`config.mk`:
```
export PLATFORM = ihp-sg13g2
export DESIGN_NAME = mmio_uart_tx
export DESIGN_NICKNAME = d
export VERILOG_FILES = /design/src/rtl/uart_tx_pkg.sv /design/src/rtl/uart_tx_fifo.sv /design/src/rtl/mmio_uart_tx.sv
export SDC_FILE = /design/constraint.sdc
export NUM_CORES = 1
export LEC_CHECK = 0
export BUFFER_PORTS_ARGS = -buffer_cell sg13g2_buf_2
export CAP_MARGIN = 15
export CELL_PAD_IN_SITES_DETAIL_PLACEMENT = 0
export CELL_PAD_IN_SITES_GLOBAL_PLACEMENT = 1
export CORE_MARGIN = 25
export CORE_UTILIZATION = 41
export DETAILED_ROUTE_END_ITERATION = 6
export GPL_TIMING_DRIVEN = 0
export PLACE_DENSITY = 0.8
export SLEW_MARGIN = 25
export SYNTH_ARGS = -nofsm -noshare
export SYNTH_HDL_FRONTEND = slang
export SYNTH_SLANG_ARGS = --single-unit
```
`constraint.sdc`:
```
create_clock -name clock -period 1.5 [get_ports clock]
set_input_delay 0.225 -clock clock [delete_from_list [all_inputs] [get_ports clock]]
set_output_delay 0.225 -clock clock [all_outputs]
set_load 0.05 [all_outputs]
```
`src/rtl/uart_tx_pkg.sv`:
```
// Shared definitions for the MMIO UART transmitter: register offsets and FSM states.
package uart_tx_pkg;

   localparam logic [31:0] TXDATA_OFS = 32'd0;
   localparam logic [31:0] STATUS_OFS = 32'd1;

   typedef enum logic [2:0] {
      ST_IDLE,
      ST_START,
      ST_DATA,
      ST_PARITY,
      ST_STOP
   } state_e;

endpackage

```
`src/rtl/uart_tx_fifo.sv`:
```
// Byte FIFO feeding the UART transmitter; a push while full is accepted only alongside a pop.
module uart_tx_fifo #(
   parameter int DEPTH = 8
) (
   input  logic                     clk_i,
   input  logic                     rst_ni,
   input  logic                     push_i,
   input  logic                     pop_i,
   input  logic [7:0]               din_i,
   output logic [7:0]               dout_o,
   output logic                     full_o,
   output logic                     empty_o,
   output logic [$clog2(DEPTH):0]   count_o
);

   localparam int AW = $clog2(DEPTH);

   logic [7:0]    mem_q [DEPTH];
   logic [AW-1:0] wr_q, wr_d, rd_q, rd_d;
   logic [AW:0]   count_q, count_d;
   logic          do_push, do_pop;

   assign empty_o = (count_q == '0);
   assign full_o  = (count_q == (AW+1)'(DEPTH));
   assign do_pop  = pop_i && !empty_o;
   assign do_push = push_i && (!full_o || do_pop);
   assign dout_o  = mem_q[rd_q];
   assign count_o = count_q;

   always_comb begin
      wr_d    = do_push ? wr_q + AW'(1) : wr_q;
      rd_d    = do_pop  ? rd_q + AW'(1) : rd_q;
      count_d = count_q + (AW+1)'(do_push) - (AW+1)'(do_pop);
   end

   always_ff @(posedge clk_i) begin
      if (!rst_ni) begin
         wr_q    <= '0;
         rd_q    <= '0;
         count_q <= '0;
      end else begin
         wr_q    <= wr_d;
         rd_q    <= rd_d;
         count_q <= count_d;
      end
   end

   always_ff @(posedge clk_i) begin
      if (do_push) mem_q[wr_q] <= din_i;
   end

endmodule

```
`src/rtl/mmio_uart_tx.sv`:
```
// Memory-mapped UART transmitter: TXDATA/STATUS registers, byte FIFO, 8N1 serialiser.
// Define UART_TX_PARITY_EN to add an even-parity bit (11-bit frames).
module mmio_uart_tx
   import uart_tx_pkg::*;
#(
   parameter logic [31:0] BASE_ADDR    = 32'd60,
   parameter int          CLKS_PER_BIT = 16,
   parameter int          FIFO_DEPTH   = 8
) (
   input  logic        clock,
   input  logic        reset,
   input  logic [31:0] ram_rnum,
   input  logic [31:0] ram_wnum,
   input  logic [31:0] ram_wdata,
   input  logic        ram_write,
   output logic [31:0] ram_rdata,
   output logic        txd
);

   localparam int          CW       = $clog2(FIFO_DEPTH) + 1;
   localparam logic [15:0] BIT_LAST = 16'(CLKS_PER_BIT - 1);
   localparam logic [31:0] TX_ADDR  = BASE_ADDR + TXDATA_OFS;
   localparam logic [31:0] ST_ADDR  = BASE_ADDR + STATUS_OFS;

   state_e        state_q, state_d;
   logic [15:0]   cnt_q, cnt_d;
   logic [2:0]    bit_q, bit_d;
   logic [7:0]    shift_q, shift_d;
   logic          txd_q, txd_d;
   logic          ovf_q, ovf_d;
`ifdef UART_TX_PARITY_EN
   logic          par_q, par_d;
`endif

   logic          push, pop, full, empty, stat_wr, tick, busy;
   logic [7:0]    fifo_dout, count8;
   logic [CW-1:0] count;
   wire           unused_wdata = ^ram_wdata[31:8];

   // Writes are qualified with reset so nothing lands in the cycle reset is held.
   assign push    = reset && ram_write && (ram_wnum == TX_ADDR);
   assign stat_wr = reset && ram_write && (ram_wnum == ST_ADDR);
   assign tick    = (cnt_q == BIT_LAST);
   assign count8  = 8'(count);
   assign txd     = txd_q;

   uart_tx_fifo #(.DEPTH(FIFO_DEPTH)) u_fifo (
      .clk_i   (clock),
      .rst_ni  (reset),
      .push_i  (push),
      .pop_i   (pop),
      .din_i   (ram_wdata[7:0]),
      .dout_o  (fifo_dout),
      .full_o  (full),
      .empty_o (empty),
      .count_o (count)
   );

   always_ff @(posedge clock) begin
      if (!reset) begin
         state_q <= ST_IDLE;
         cnt_q   <= '0;
         bit_q   <= '0;
         shift_q <= '0;
         txd_q   <= 1'b1;
         ovf_q   <= 1'b0;
`ifdef UART_TX_PARITY_EN
         par_q   <= 1'b0;
`endif
      end else begin
         state_q <= state_d;
         cnt_q   <= cnt_d;
         bit_q   <= bit_d;
         shift_q <= shift_d;
         txd_q   <= txd_d;
         ovf_q   <= ovf_d;
`ifdef UART_TX_PARITY_EN
         par_q   <= par_d;
`endif
      end
   end

   always_comb begin
      state_d = state_q;
      cnt_d   = cnt_q;
      bit_d   = bit_q;
      shift_d = shift_q;
      pop     = 1'b0;
`ifdef UART_TX_PARITY_EN
      par_d   = par_q;
`endif
      if (state_q != ST_IDLE) cnt_d = tick ? '0 : cnt_q + 16'd1;
      unique case (state_q)
         ST_IDLE:  if (!empty) begin
            pop     = 1'b1;
            state_d = ST_START;
         end
         ST_START: if (tick) state_d = ST_DATA;
         ST_DATA:  if (tick) begin
            shift_d = {1'b0, shift_q[7:1]};
            bit_d   = bit_q + 3'd1;
`ifdef UART_TX_PARITY_EN
            if (bit_q == 3'd7) state_d = ST_PARITY;
`else
            if (bit_q == 3'd7) state_d = ST_STOP;
`endif
         end
         ST_PARITY: if (tick) state_d = ST_STOP;
         ST_STOP:  if (tick) begin
            // Back-to-back frames: the next start bit follows the stop bit directly.
            pop     = !empty;
            state_d = empty ? ST_IDLE : ST_START;
         end
         default:  state_d = ST_IDLE;
      endcase
      if (pop) begin
         shift_d = fifo_dout;
         bit_d   = '0;
         cnt_d   = '0;
`ifdef UART_TX_PARITY_EN
         par_d   = ^fifo_dout;
`endif
      end
   end

   always_comb begin
      busy  = (state_q != ST_IDLE);
      txd_d = 1'b1;
      unique case (state_q)
         ST_START:  txd_d = 1'b0;
         ST_DATA:   txd_d = shift_q[0];
`ifdef UART_TX_PARITY_EN
         ST_PARITY: txd_d = par_q;
`endif
         default:   txd_d = 1'b1;
      endcase
   end

   always_comb begin
      ovf_d = ovf_q;
      if (stat_wr)                    ovf_d = 1'b0;
      else if (push && full && !pop)  ovf_d = 1'b1;
   end

   always_comb begin
      ram_rdata = '0;
      if (ram_rnum == ST_ADDR)
         ram_rdata = {16'b0, count8, 4'b0, ovf_q, empty, full, busy};
   end

endmodule

```
`ihp-sg13g2_excerpts/config.mk`:
```
# From ihp-sg13g2/config.mk (excerpt)
# A value set with ?= is a default, which the design's own settings replace.
export DONT_USE_CELLS += \
sg13g2_lgcp_1 \
sg13g2_sighold \
sg13g2_slgcp_1 \
sg13g2_dfrbp_2
export MIN_ROUTING_LAYER    ?= Metal2
export MAX_ROUTING_LAYER    ?= Metal5
```
`ihp-sg13g2_excerpts/tech.lef`:
```
# From ihp-sg13g2/lef/sg13g2_tech.lef (excerpt)
LAYER Metal2
  TYPE ROUTING ;
  DIRECTION VERTICAL ;
  PITCH 0.48 ;
  WIDTH 0.20 ;
END Metal2
LAYER Metal3
  TYPE ROUTING ;
  DIRECTION HORIZONTAL ;
  PITCH 0.42 ;
  WIDTH 0.20 ;
END Metal3
LAYER Metal4
  TYPE ROUTING ;
  DIRECTION VERTICAL ;
  PITCH 0.48 ;
  WIDTH 0.20 ;
END Metal4
LAYER Metal5
  TYPE ROUTING ;
  DIRECTION HORIZONTAL ;
  PITCH 0.42 ;
  WIDTH 0.20 ;
END Metal5
# From ihp-sg13g2/lef/sg13g2_stdcell.lef (excerpt)
SITE CoreSite
  CLASS CORE ;
  SIZE 0.48 BY 3.78 ;
END CoreSite
```
`ihp-sg13g2_excerpts/setRC.tcl`:
```
# From ihp-sg13g2/setRC.tcl (excerpt)
# Resistance in kohm and capacitance in pF, per um of wire. Final timing uses extracted values instead.
set_layer_rc -layer Metal2 -resistance 2.53519E-03 -capacitance 1.69121E-04
set_layer_rc -layer Metal3 -resistance 1.54329E-03 -capacitance 1.82832E-04
set_layer_rc -layer Metal4 -resistance 6.31424E-04 -capacitance 1.66454E-04
set_layer_rc -layer Metal5 -resistance 6.84051E-04 -capacitance 8.57431E-05
set_wire_rc -signal -resistance 2.07259E-03 -capacitance 1.73072E-04
set_wire_rc -clock -resistance 2.48603E-03 -capacitance 1.44812E-04
```
`ihp-sg13g2_excerpts/cells.lib`:
```
/* Excerpt of the cell library that the flow read, with its values unchanged. Cells: for some kinds
   of gate, the type with the most total area after synthesis of the first run. It also covers part
   of the worst setup path after synthesis of the first run. Delay tables are given for some arcs of
   that path. Of an arc's conditions, only those that set its delay on the path are kept. Further
   tables are examples, with their first few index points only. Other cells, attributes and tables
   are omitted. */
/* ihp-sg13g2/lib/sg13g2_stdcell_typ_1p20V_25C.lib */
library (sg13g2_stdcell_typ_1p20V_25C) {
  delay_model : table_lookup;
  capacitive_load_unit (1,pf);
  leakage_power_unit : "1pW";
  time_unit : "1ns";
  voltage_unit : "1V";
  nom_temperature : 25;
  nom_voltage : 1.2;
  operating_conditions (sg13g2_stdcell_typ_1p20V_25C) {
    process : 1;
    temperature : 25;
    voltage : 1.2;
  }
  lu_table_template (TIMING_DELAY_7x7ds1) {
    variable_1 : input_net_transition;
    variable_2 : total_output_net_capacitance;
  }
  power_lut_template (passive_POWER_7x1ds1) {
    variable_1 : input_transition_time;
  }
  cell (sg13g2_buf_1) {
    area : 7.2576;
    cell_leakage_power : 110.317;
    pin (X) {
      direction : "output";
      function : "A";
      max_capacitance : 0.3;
    }
    pin (A) {
      direction : "input";
      capacitance : 0.00226339;
      rise_capacitance : 0.00229273;
      fall_capacitance : 0.00223405;
    }
  }
  cell (sg13g2_dfrbpq_1) {
    area : 48.9888;
    cell_leakage_power : 510.516;
    pin (Q) {
      direction : "output";
      function : "IQ";
      max_capacitance : 0.3;
    }
    pin (CLK) {
      direction : "input";
      capacitance : 0.00276968;
      rise_capacitance : 0.00296935;
      fall_capacitance : 0.00253673;
      internal_power () {
        rise_power (passive_POWER_7x1ds1) {
          index_1 ("0.0186, 0.0966");
          values ( \
            "0.0110468, 0.0106605" \
          );
        }
      }
    }
    pin (D) {
      direction : "input";
      capacitance : 0.00141962;
      rise_capacitance : 0.00140953;
      fall_capacitance : 0.00142972;
    }
    pin (RESET_B) {
      direction : "input";
      capacitance : 0.00508666;
      rise_capacitance : 0.00509659;
      fall_capacitance : 0.00507838;
    }
    ff (IQ,IQN) {
      clear : "RESET_B'";
      clocked_on : "CLK";
      next_state : "D";
    }
  }
  cell (sg13g2_mux2_1) {
    area : 18.144;
    cell_leakage_power : 246.339;
    pin (X) {
      direction : "output";
      function : "(!S*A0)+(S*A1)";
      max_capacitance : 0.3;
      timing () {
        related_pin : "S";
        timing_sense : negative_unate;
        timing_type : combinational;
        when : "(A0 * !A1)";
        cell_fall (TIMING_DELAY_7x7ds1) {
          index_1 ("0.0186, 0.0966, 0.174, 0.3294, 0.6408, 1.263, 2.5074");
          index_2 ("0.001, 0.0234, 0.039, 0.0648, 0.108, 0.18, 0.3");
          values ( \
            "0.138607, 0.204684, 0.240811, 0.299048, 0.395457, 0.555442, 0.821987", \
            "0.171992, 0.237997, 0.274246, 0.332492, 0.428918, 0.58914, 0.855724", \
            "0.193266, 0.259153, 0.295551, 0.353757, 0.450214, 0.610351, 0.876965", \
            "0.223782, 0.289763, 0.326061, 0.384371, 0.480781, 0.640974, 0.90745", \
            "0.268417, 0.334422, 0.370815, 0.429111, 0.525507, 0.685743, 0.952196", \
            "0.330238, 0.396961, 0.433315, 0.491585, 0.588106, 0.748273, 1.01484", \
            "0.412935, 0.481315, 0.517845, 0.576458, 0.672935, 0.833431, 1.0999" \
          );
        }
      }
    }
    pin (A0) {
      direction : "input";
      capacitance : 0.00278055;
      rise_capacitance : 0.00282301;
      fall_capacitance : 0.00273808;
    }
    pin (A1) {
      direction : "input";
      capacitance : 0.00288461;
      rise_capacitance : 0.0029269;
      fall_capacitance : 0.00284232;
    }
    pin (S) {
      direction : "input";
      capacitance : 0.00505031;
      rise_capacitance : 0.00509659;
      fall_capacitance : 0.00500403;
    }
  }
  cell (sg13g2_nand4_1) {
    area : 10.8864;
    pin (Y) {
      direction : "output";
      function : "!(A*B*C*D)";
      max_capacitance : 0.3;
      timing () {
        related_pin : "A";
        timing_sense : negative_unate;
        timing_type : combinational;
        cell_fall (TIMING_DELAY_7x7ds1) {
          index_1 ("0.0186, 0.0966, 0.174, 0.3294, 0.6408, 1.263, 2.5074");
          index_2 ("0.001, 0.0234, 0.039, 0.0648, 0.108, 0.18, 0.3");
          values ( \
            "0.0571422, 0.23621, 0.358715, 0.560983, 0.899797, 1.46363, 2.40448", \
            "0.0832838, 0.269501, 0.392465, 0.595222, 0.934148, 1.49842, 2.43911", \
            "0.101703, 0.302745, 0.426483, 0.629321, 0.968394, 1.53301, 2.47339", \
            "0.128065, 0.362824, 0.492718, 0.69756, 1.03638, 1.60097, 2.54196", \
            "0.166688, 0.458366, 0.607765, 0.829731, 1.17673, 1.74079, 2.68016", \
            "0.222943, 0.598115, 0.783269, 1.04512, 1.43144, 2.02012, 2.9652", \
            "0.306275, 0.798252, 1.03454, 1.36326, 1.83016, 2.50546, 3.51282" \
          );
        }
      }
    }
    pin (A) {
      direction : "input";
      capacitance : 0.00287103;
      rise_capacitance : 0.00290247;
      fall_capacitance : 0.00283958;
    }
    pin (B) {
      direction : "input";
      capacitance : 0.00301034;
      rise_capacitance : 0.00310698;
      fall_capacitance : 0.00291369;
    }
    pin (C) {
      direction : "input";
      capacitance : 0.00302907;
      rise_capacitance : 0.00313842;
      fall_capacitance : 0.00291972;
    }
    pin (D) {
      direction : "input";
      capacitance : 0.00299934;
      rise_capacitance : 0.00312127;
      fall_capacitance : 0.00287742;
    }
  }
  cell (sg13g2_nor2_1) {
    area : 7.2576;
    cell_leakage_power : 82.9235;
    pin (Y) {
      direction : "output";
      function : "!(A+B)";
      max_capacitance : 0.3;
    }
    pin (A) {
      direction : "input";
      capacitance : 0.00304068;
      rise_capacitance : 0.00301218;
      fall_capacitance : 0.00306918;
    }
    pin (B) {
      direction : "input";
      capacitance : 0.00291906;
      rise_capacitance : 0.00299277;
      fall_capacitance : 0.00284534;
    }
  }
  cell (sg13g2_or4_1) {
    area : 14.5152;
    pin (X) {
      direction : "output";
      function : "(A+B+C+D)";
      max_capacitance : 0.3;
      timing () {
        related_pin : "A";
        timing_sense : positive_unate;
        timing_type : combinational;
        cell_fall (TIMING_DELAY_7x7ds1) {
          index_1 ("0.0186, 0.0966, 0.174, 0.3294, 0.6408, 1.263, 2.5074");
          index_2 ("0.001, 0.0234, 0.039, 0.0648, 0.108, 0.18, 0.3");
          values ( \
            "0.186325, 0.273292, 0.314355, 0.376627, 0.47518, 0.635858, 0.90263", \
            "0.21251, 0.299456, 0.341238, 0.403, 0.501472, 0.662333, 0.928837", \
            "0.231399, 0.318971, 0.360401, 0.422785, 0.520952, 0.681753, 0.948369", \
            "0.259576, 0.349301, 0.391453, 0.454151, 0.552887, 0.713769, 0.980452", \
            "0.297874, 0.392412, 0.436033, 0.500334, 0.599201, 0.760749, 1.0277", \
            "0.342544, 0.448359, 0.494647, 0.560988, 0.661532, 0.823234, 1.09098", \
            "0.390952, 0.517973, 0.570618, 0.642783, 0.748923, 0.912335, 1.18113" \
          );
        }
      }
    }
    pin (A) {
      direction : "input";
      capacitance : 0.00258785;
      rise_capacitance : 0.00260102;
      fall_capacitance : 0.00257468;
    }
    pin (B) {
      direction : "input";
      capacitance : 0.00249715;
      rise_capacitance : 0.00253225;
      fall_capacitance : 0.00246206;
    }
    pin (C) {
      direction : "input";
      capacitance : 0.00246439;
      rise_capacitance : 0.00251537;
      fall_capacitance : 0.00241342;
    }
    pin (D) {
      direction : "input";
      capacitance : 0.00238229;
      rise_capacitance : 0.00248657;
      fall_capacitance : 0.00227801;
    }
  }
}
```
# == Cells and area after synthesis of the first run, for the excerpt's cell types ==
# synth_cell_usage
lib_cell,count,area_um2
dfrbpq_1,109,5339.8
mux2_1,75,1360.8
nor2_1,39,283.0
buf_1,35,254.0
nand4_1,10,108.9
or4_1,1,14.5
types not in the excerpt (29),214,2835.6
all cells,483,10196.6

# == Worst setup path after synthesis of the first run, arc by arc ==
# No wires, ideal clock.
# synth_path_start
path_type,input to register
input_arrival_ns,0.2250
# synth_arcs
lib_cell,arc,edges,in_slew_ns,load_cap_pF,cell_delay_ns,t_out_ns
or4_1,A -> X,fall -> fall,0.0000,0.0054,0.1970,0.4220
nor4_2,D -> Y,fall -> rise,0.0496,0.0053,0.0978,0.5197
nand4_1,A -> Y,rise -> fall,0.1086,0.0084,0.1486,0.6683
buf_8,A -> X,fall -> fall,0.1380,0.0199,0.1203,0.7887
nor2_2,B -> Y,fall -> rise,0.0277,0.0227,0.1010,0.8896
and4_1,D -> X,rise -> rise,0.1173,0.0087,0.2018,1.0915
buf_8,A -> X,rise -> rise,0.0624,0.0408,0.0928,1.1843
mux2_1,S -> X,rise -> fall,0.0354,0.0014,0.1471,1.3314
# synth_capture
arrival_time_ns,1.3314
required_ns,1.3783
slack_ns,0.0469

==> results of run 1 <==
[cells in the mapped netlist, types with 2 or more instances]
cell type  instances  share of area
a21oi_1           15          0.013
a22oi_1            9         0.0096
and2_1            15          0.013
and3_1             2         0.0025
and4_1             7          0.010
and4_2             2         0.0032
buf_1             35          0.025
buf_2              7         0.0062
buf_4             16          0.023
buf_8              7          0.016
dfrbpq_1         109           0.52
inv_1             10         0.0053
mux2_1            75           0.13
mux4_1            16          0.060
nand2_1           24          0.017
nand2b_1           7         0.0062
nand3_1            8         0.0071
nand4_1           10          0.011
nor2_1            39          0.028
nor3_1             8         0.0071
nor4_1            17          0.018
nor4_2             4         0.0085
o21ai_1            4         0.0036
or3_1              2         0.0025
xnor2_1           11          0.016
xor2_1            15          0.021
[kinds of logic after synthesis]
family,synth area share
multiplexers,0.193
AO/OA/AOI/OAI,0.0279
buffers and inverters,0.0754
XOR/XNOR,0.0370
AND/OR/NAND/NOR,0.141
other,0.00142
flip-flops,0.524
[layout make-up]
class	instances	area, um^2	area share
buffer	61	726	0.0557
tie	133	965	0.0741
multi-input combinational	297	4130	0.317
clock buffer	17	749	0.0575
clock inverter	3	16.3	0.00125
inverter	10	54.4	0.00418
timing repair buffer	104	1020	0.0786
sequential	109	5360	0.412
[worst min-delay path by stage]
stage                             from            endpoint  slack (ns)  depth (start not counted)
final                     ram_wdata[3]  u_fifo.mem_q[5][3]        0.14                          2
after CTS                 ram_wdata[5]  u_fifo.mem_q[1][5]        0.13                          2
after floorplan                  ovf_q               ovf_q        0.26                          2
after global routing      ram_wdata[3]  u_fifo.mem_q[5][3]        0.11                          2
after detailed placement         ovf_q               ovf_q        0.28                          2
after global placement           ovf_q               ovf_q        0.27                          2
[layout by cell type (no fill, tap or decap), drive strengths merged]
cell type / Yosys / layout
a21oi: 15 / 15
a221oi: 1 / 1
a22oi: 9 / 9
and2: 15 / 15
and3: 2 / 2
and4: 9 / 9
buf: 65 / 182
dfrbpq: 109 / 109
inv: 10 / 13
mux2: 75 / 75
mux4: 16 / 16
nand2: 24 / 24
nand2b: 7 / 7
nand3: 8 / 8
nand3b: 1 / 1
nand4: 10 / 10
nor2: 40 / 40
nor2b: 1 / 1
nor3: 9 / 9
nor4: 21 / 21
o21ai: 4 / 4
or2: 1 / 1
or3: 2 / 2
or4: 1 / 1
tiehi: 1 / 109
tielo: 1 / 24
xnor2: 11 / 11
xor2: 15 / 15
[routing by layer]
layer   vias up  part of all wire  wire [um]
Metal5        -           0.00026          5
Metal4        2             0.017        316
Metal3       61              0.42       8070
Metal1     2143                 -          -
Metal2     1736              0.56      10700
[what timing repair did]
action | in CTS | in global routing
resized for setup | 24 | 25
pin swaps | 8 | 12
setup buffers | 8 | 13
hold buffers | 0 | 0
setup endpoints to repair | 99 | 94
[state kept, by name (all words and copies together), names as in the netlist, 3 cells and up, named ones only]
name,cells
u_fifo.mem_q,64
cnt_q,16
shift_q,8
u_fifo.count_o,4
bit_q,3
state_q,3
u_fifo.rd_q,3
u_fifo.wr_q,3
[worst max-delay path: cells and delay by family (launching register included)]
family / cells / cell delay (ns)
buf+inv: 2 / 0.19
compound gates: 1 / 0.14
mux: 1 / 0.17
simple gates: 4 / 0.67
flops: 1 / 0.20
[through the flow]
stage / power [W] / instance area (um^2) / hold slack (ns) / TNS [ns] / instances
2_1_floorplan: 0.00424 / 11100 / 0.261 / 0 / 614
3_3_place_gp: 0.00433 / 11800 / 0.273 / -9.79 / 687
3_5_place_dp: 0.00434 / 11900 / 0.279 / -19.36 / 697
4_1_cts: 0.00678 / 12800 / 0.126 / 0 / 723
5_1_grt: 0.00698 / 13000 / 0.113 / -3.43 / 734
6_report: 0.00680 / 13000 / 0.143 / 0 / 734
[power breakdown]
part           total [W]  internal, W  switching, W
Sequential       0.00395      0.00395    0.00000728
Clock            0.00242      0.00160      0.000813
Combinational   0.000427     0.000203      0.000224
==> summary.txt, run 1 <==
Cells and area
  • Filler cell count: 1,275
  • Layout area overhead: 27.8%
  • Fin util: 0.536
  • Diode count: 0
  • Share of layout cells above drive strength 1: 0.218
  • Fin nets: 832

Die
  • Row count: 41
  • Die area: 43,100 um^2
  • Die X: 208 um
  • Tapcells: 0
  • Io pins: 132
  • Starting density of the core: 0.419
  • Die height: 208 um
  • Core Footprint: 24,300 um^2

Global routing
  • Largest net degree at the start of global routing: 17
  • GR Util Metal2: 0.149
  • Global-route wire length before repair: 29,000 um
  • Grt ovf: 0
  • GR Layer Usage Metal4: 0.00124
  • All-Layer GR Usage: 0.0595
  • Vias in the first global route: 4,171
  • GR peak layer: Metal2
  • GR Layer Usage Metal3: 0.0941
  • Initial antenna violation count: 0

STA
  • Unrepaired setup endpoints after global routing: true
  • Min cycle time layout: 1.50 ns
  • Slew Limit Fails: 0
  • Final setup vio count: 0
  • Worst-margin pin slew: 0.298 ns
  • Relative slew slack: 0.881
  • Clk_skew: 0.00994 ns
  • Tcrit/Tclk final: 0.997
  • Max-fanout violation count: 1
  • Final WS setup: 0.00427 ns
  • Final Hold Violating Endpoints: 0
  • Achievable frequency: 0.669 GHz

Placed design
  • Pre-CTS setup slack: -0.466 ns
  • Final HPWL DP: 14,500 um
  • IO Port Bufs: 73
  • Routability congestion estimate: 0.590

Critical path
  • Critical path type: flip-flop to flip-flop
  • Setup crit start: cnt_q[5]
  • Crit path capture: u_fifo.mem_q[5][1]
  • CP max stage cell: and4_2
  • Crit path top cell by count: buf_8
  • Crit-path max cell delay: 0.23 ns
  • Startpoint Class: flip-flop
  • Req. time, crit path: 1.67 ns
  • Worst R2R End: u_fifo.mem_q[5][1]
  • Element type at the critical path end: flip-flop
  • Worst-case reg-to-reg path depth: 8
  • R2R setup slack: 0.004 ns
  • Worst r2r src: cnt_q[5]
  • Critical path fanouts, max: 8
  • CP cell instances: nor4_2 -> and4_2 -> o21ai_1 -> nor2_2 -> buf_8 -> and4_1 -> buf_8 -> mux2_1
  • Arr. time, crit path: 1.67 ns

Detailed routing
  • Final WL: 19,000 um
  • Wirelength per Cell: 26.0 um
  • DRT Pass-1 Iters: 4
  • Antenna Nets Post-Route: 0
  • DR DRC count: 0
  • Vias per inst: 5.37
  • DR vias: 3,942
  • Initial DRC count: 185

Clocking
  • Total CTS buffers: 17
  • Clock Sinks: 109
  • Clock root buffer: buf_8
  • Clock Path Buffers: 2
  • Clock-pin slew on the worst setup and hold paths: 0.03 ns
  • CTS HTree Levels: 4
  • CTS tree: done
  • Worst-Skew Late Latency: 0.30 ns

Yosys
  • Area of the mapped netlist: 10,200 um^2
  • Synthesized flop and latch total: 109
  • Most used DFF post-synth: dfrbpq_1
  • Mapped Cells: 483
  • Syn_area_per_cell: 21.1 um^2
  • Netlist cell types: 35
  • Sequential share of the synthesized area: 0.524
  • Warnings, synthesis: 1

Outcome
  • Status: finished with violations
  • Violated checks: fanout limit

Power
  • Pwr Density: 522 nW/um^2
  • Peak VDD IR: 0.0160 V
  • Leak: 796 nW

Hold path
  • Hold Crit Class: primary input to flip-flop

Flow run
  • MaxCap Viol Count: 0
Power figures use the tool's default switching activity.
==> run 2: changes to the inputs <==
CORE_UTILIZATION = 42   (was 41)
CTS_BUF_LIST = sg13g2_buf_4   (was not set)
PLACE_DENSITY = 0.82   (was 0.8)
==> summary.txt, run 2 (same netlist as run 1, synthesis figures left out) <==
Critical path
  • Worst path depth: 8
  • CP max stage cell: dfrbpq_2
  • Startpoint Class: flip-flop
  • Req. time, crit path: 1.68 ns
  • Critical path fanouts, max: 8
  • CP cell instances: and4_2 -> and4_2 -> o21ai_1 -> nor2_2 -> buf_8 -> nand4_1 -> buf_8 -> mux2_1
  • Crit-path max cell delay: 0.20 ns
  • CP delay by family, top: simple AND/OR/NAND/NOR gates
  • Critical path type: flip-flop to flip-flop
  • Arr. time, crit path: 1.65 ns
  • CP bufs+invs: 2
  • Worst-case reg-to-reg path depth: 8
  • Element type at the critical path end: flip-flop

Cells and area
  • Largest Register: u_fifo.mem_q
  • Area of the multi-input gates: 4110 um^2
  • Most frequent cells in the layout: 109 x tiehi, 95 x dfrbpq_1, 82 x buf_2, 75 x mux2_1, 48 x buf_1
  • Max reg flops: 64
  • Top flop regs: u_fifo.mem_q: 64 flops, cnt_q: 16 flops, shift_q: 8 flops
  • Commonest non-fill, non-tap cell in the layout: tiehi
  • Share of layout cells above drive strength 1: 0.214
  • Diode count: 0
  • Non-Filler Instances: 728
  • Reg area: 5370 um^2
  • Filler cell count: 1,264
  • Layout area overhead: 21.2%
  • Fin nets: 826

Power
  • Clock Power Share: 0.192
  • Seq pwr share: 0.737
  • Leak: 760 nW
  • Net Sw Power: 0.000824 W
  • Peak VDD IR: 0.00625 V
  • Pint: 0.00451 W
  • Comb pwr share: 0.071
  • Pwr Density: 432 nW/um^2
  • Sw Ratio: 0.154
  • Power after layout: 0.00534 W

Clocking
  • Clock-pin slew on the worst setup and hold paths: 0.05 ns
  • Worst-Skew Late Latency: 0.30 ns
  • Clock root buffer: buf_4
  • Hold buffers post-CTS: 0
  • CTS HTree Levels: 4
  • CTS tree: done
  • Total CTS buffers: 17
  • Clock Sinks: 109
  • Clock Path Buffers: 2

Die
  • Die X: 206 um
  • Core Footprint: 23,400 um^2
  • Starting density of the core: 0.435
  • Row count: 40
  • Io pins: 132
  • Die height: 206 um
  • Die area: 42,400 um^2
  • Tapcells: 0

Global routing
  • All-Layer GR Usage: 0.0587
  • Initial antenna violation count: 0
  • Vias in the first global route: 4,193
  • Largest net degree at the start of global routing: 17
  • Global-route wire length before repair: 28,400 um
  • Grt ovf: 0

STA
  • Max-fanout violation count: 1
  • Final Hold Violating Endpoints: 0
  • Clk_skew: 0.00928 ns
  • Setup tns final: 0 ns
  • Final hold slack: 0.141 ns
  • Unrepaired setup endpoints after global routing: true
  • Tcrit/Tclk final: 0.982
  • Achievable frequency: 0.679 GHz
  • Min cycle time layout: 1.47 ns
  • Final setup vio count: 0
  • Relative slew slack: 0.890
  • Slew Limit Fails: 0
  • Worst-margin pin slew: 0.276 ns

Placed design
  • Routability congestion estimate: 0.601
  • DP Cell Count: 697
  • Final HPWL DP: 14,400 um
  • IO Port Bufs: 73

Detailed routing
  • Final WL: 18,700 um
  • DR DRC count: 0
  • Initial DRC count: 138
  • Vias per inst: 5.32
  • Wirelength per Cell: 25.7 um
  • DRT Pass-1 Iters: 4
  • Antenna Nets Post-Route: 0
  • DR vias: 3,872

Flow run
  • MaxCap Viol Count: 0

Hold path
  • Hold Crit Class: primary input to flip-flop
  • Hold path depth: 2

Outcome
  • Status: finished with violations
  • Violated checks: fanout limit
==> run 2: changes by cell type in the layout (fill, tap and decap cells not counted), sizes merged <==
cell  previous run  this run
buf            182       176
==> run 2: what timing repair did <==
action                                  CTS  global route
setup buffers                            12             3
pin swaps                                 9             6
endpoints found under the setup margin   96            95
resized for setup                        25            13
==> run 2: area by class of cell <==
cell class	instances	area share
sequential	109	0.434
multi-input combinational	297	0.332
tie	133	0.0781
timing repair buffer	98	0.0740
buffer	61	0.0558
clock buffer	17	0.0200
inverter	10	0.00440
clock inverter	3	0.00132
==> run 2: stage by stage <==
stage / setup WS (ns) / util / instance area [um^2]
floorplan: 0.0469 / - / 11100
global placement: -0.169 / 0.504 / 11800
detailed placement: -0.441 / 0.507 / 11900
CTS: 0.000144 / 0.525 / 12300
global route: -0.0696 / 0.527 / 12400
finish: 0.0263 / 0.527 / 12400
==> run 2: power groups by stage <==
| stage | Clock [W] | Sequential, W | Combinational [W] |
|---|---|---|---|
| after global placement | 0 | 0.00399 | 0.000341 |
| after floorplan | 0 | 0.00398 | 0.000257 |
| after CTS | 0.00105 | 0.00393 | 0.000366 |
| final | 0.00102 | 0.00393 | 0.000381 |
| after global routing | 0.00115 | 0.00392 | 0.000415 |
| after detailed placement | 0 | 0.00399 | 0.000356 |
==> run 2: worst paths after layout <==
check | start | end | slack [ns]
max reg2reg | cnt_q[0] | u_fifo.mem_q[6][1] | 0.03
min | ram_wdata[7] | u_fifo.mem_q[2][7] | 0.14
min reg2reg | ovf_q | ovf_q | 0.29
max | cnt_q[0] | u_fifo.mem_q[6][1] | 0.03
==> run 2: worst register-to-register path, delay by kind of cell (launching register included) <==
family | cells | stage delay [ns]
buffers and inverters | 2 | 0.25
DFF | 1 | 0.20
muxes | 1 | 0.15
AOI/OAI and AO/OA | 1 | 0.13
and+or+nand+nor | 4 | 0.64
==> run 2: metal layers <==
metal | global-route usage | routed length (um) | vias up
Metal5 | 0 | 0 | -
Metal4 | 0 | 103 | 0
Metal3 | 0.0922 | 8070 | 35
Metal2 | 0.149 | 10500 | 1705
Metal1 | - | - | 2132
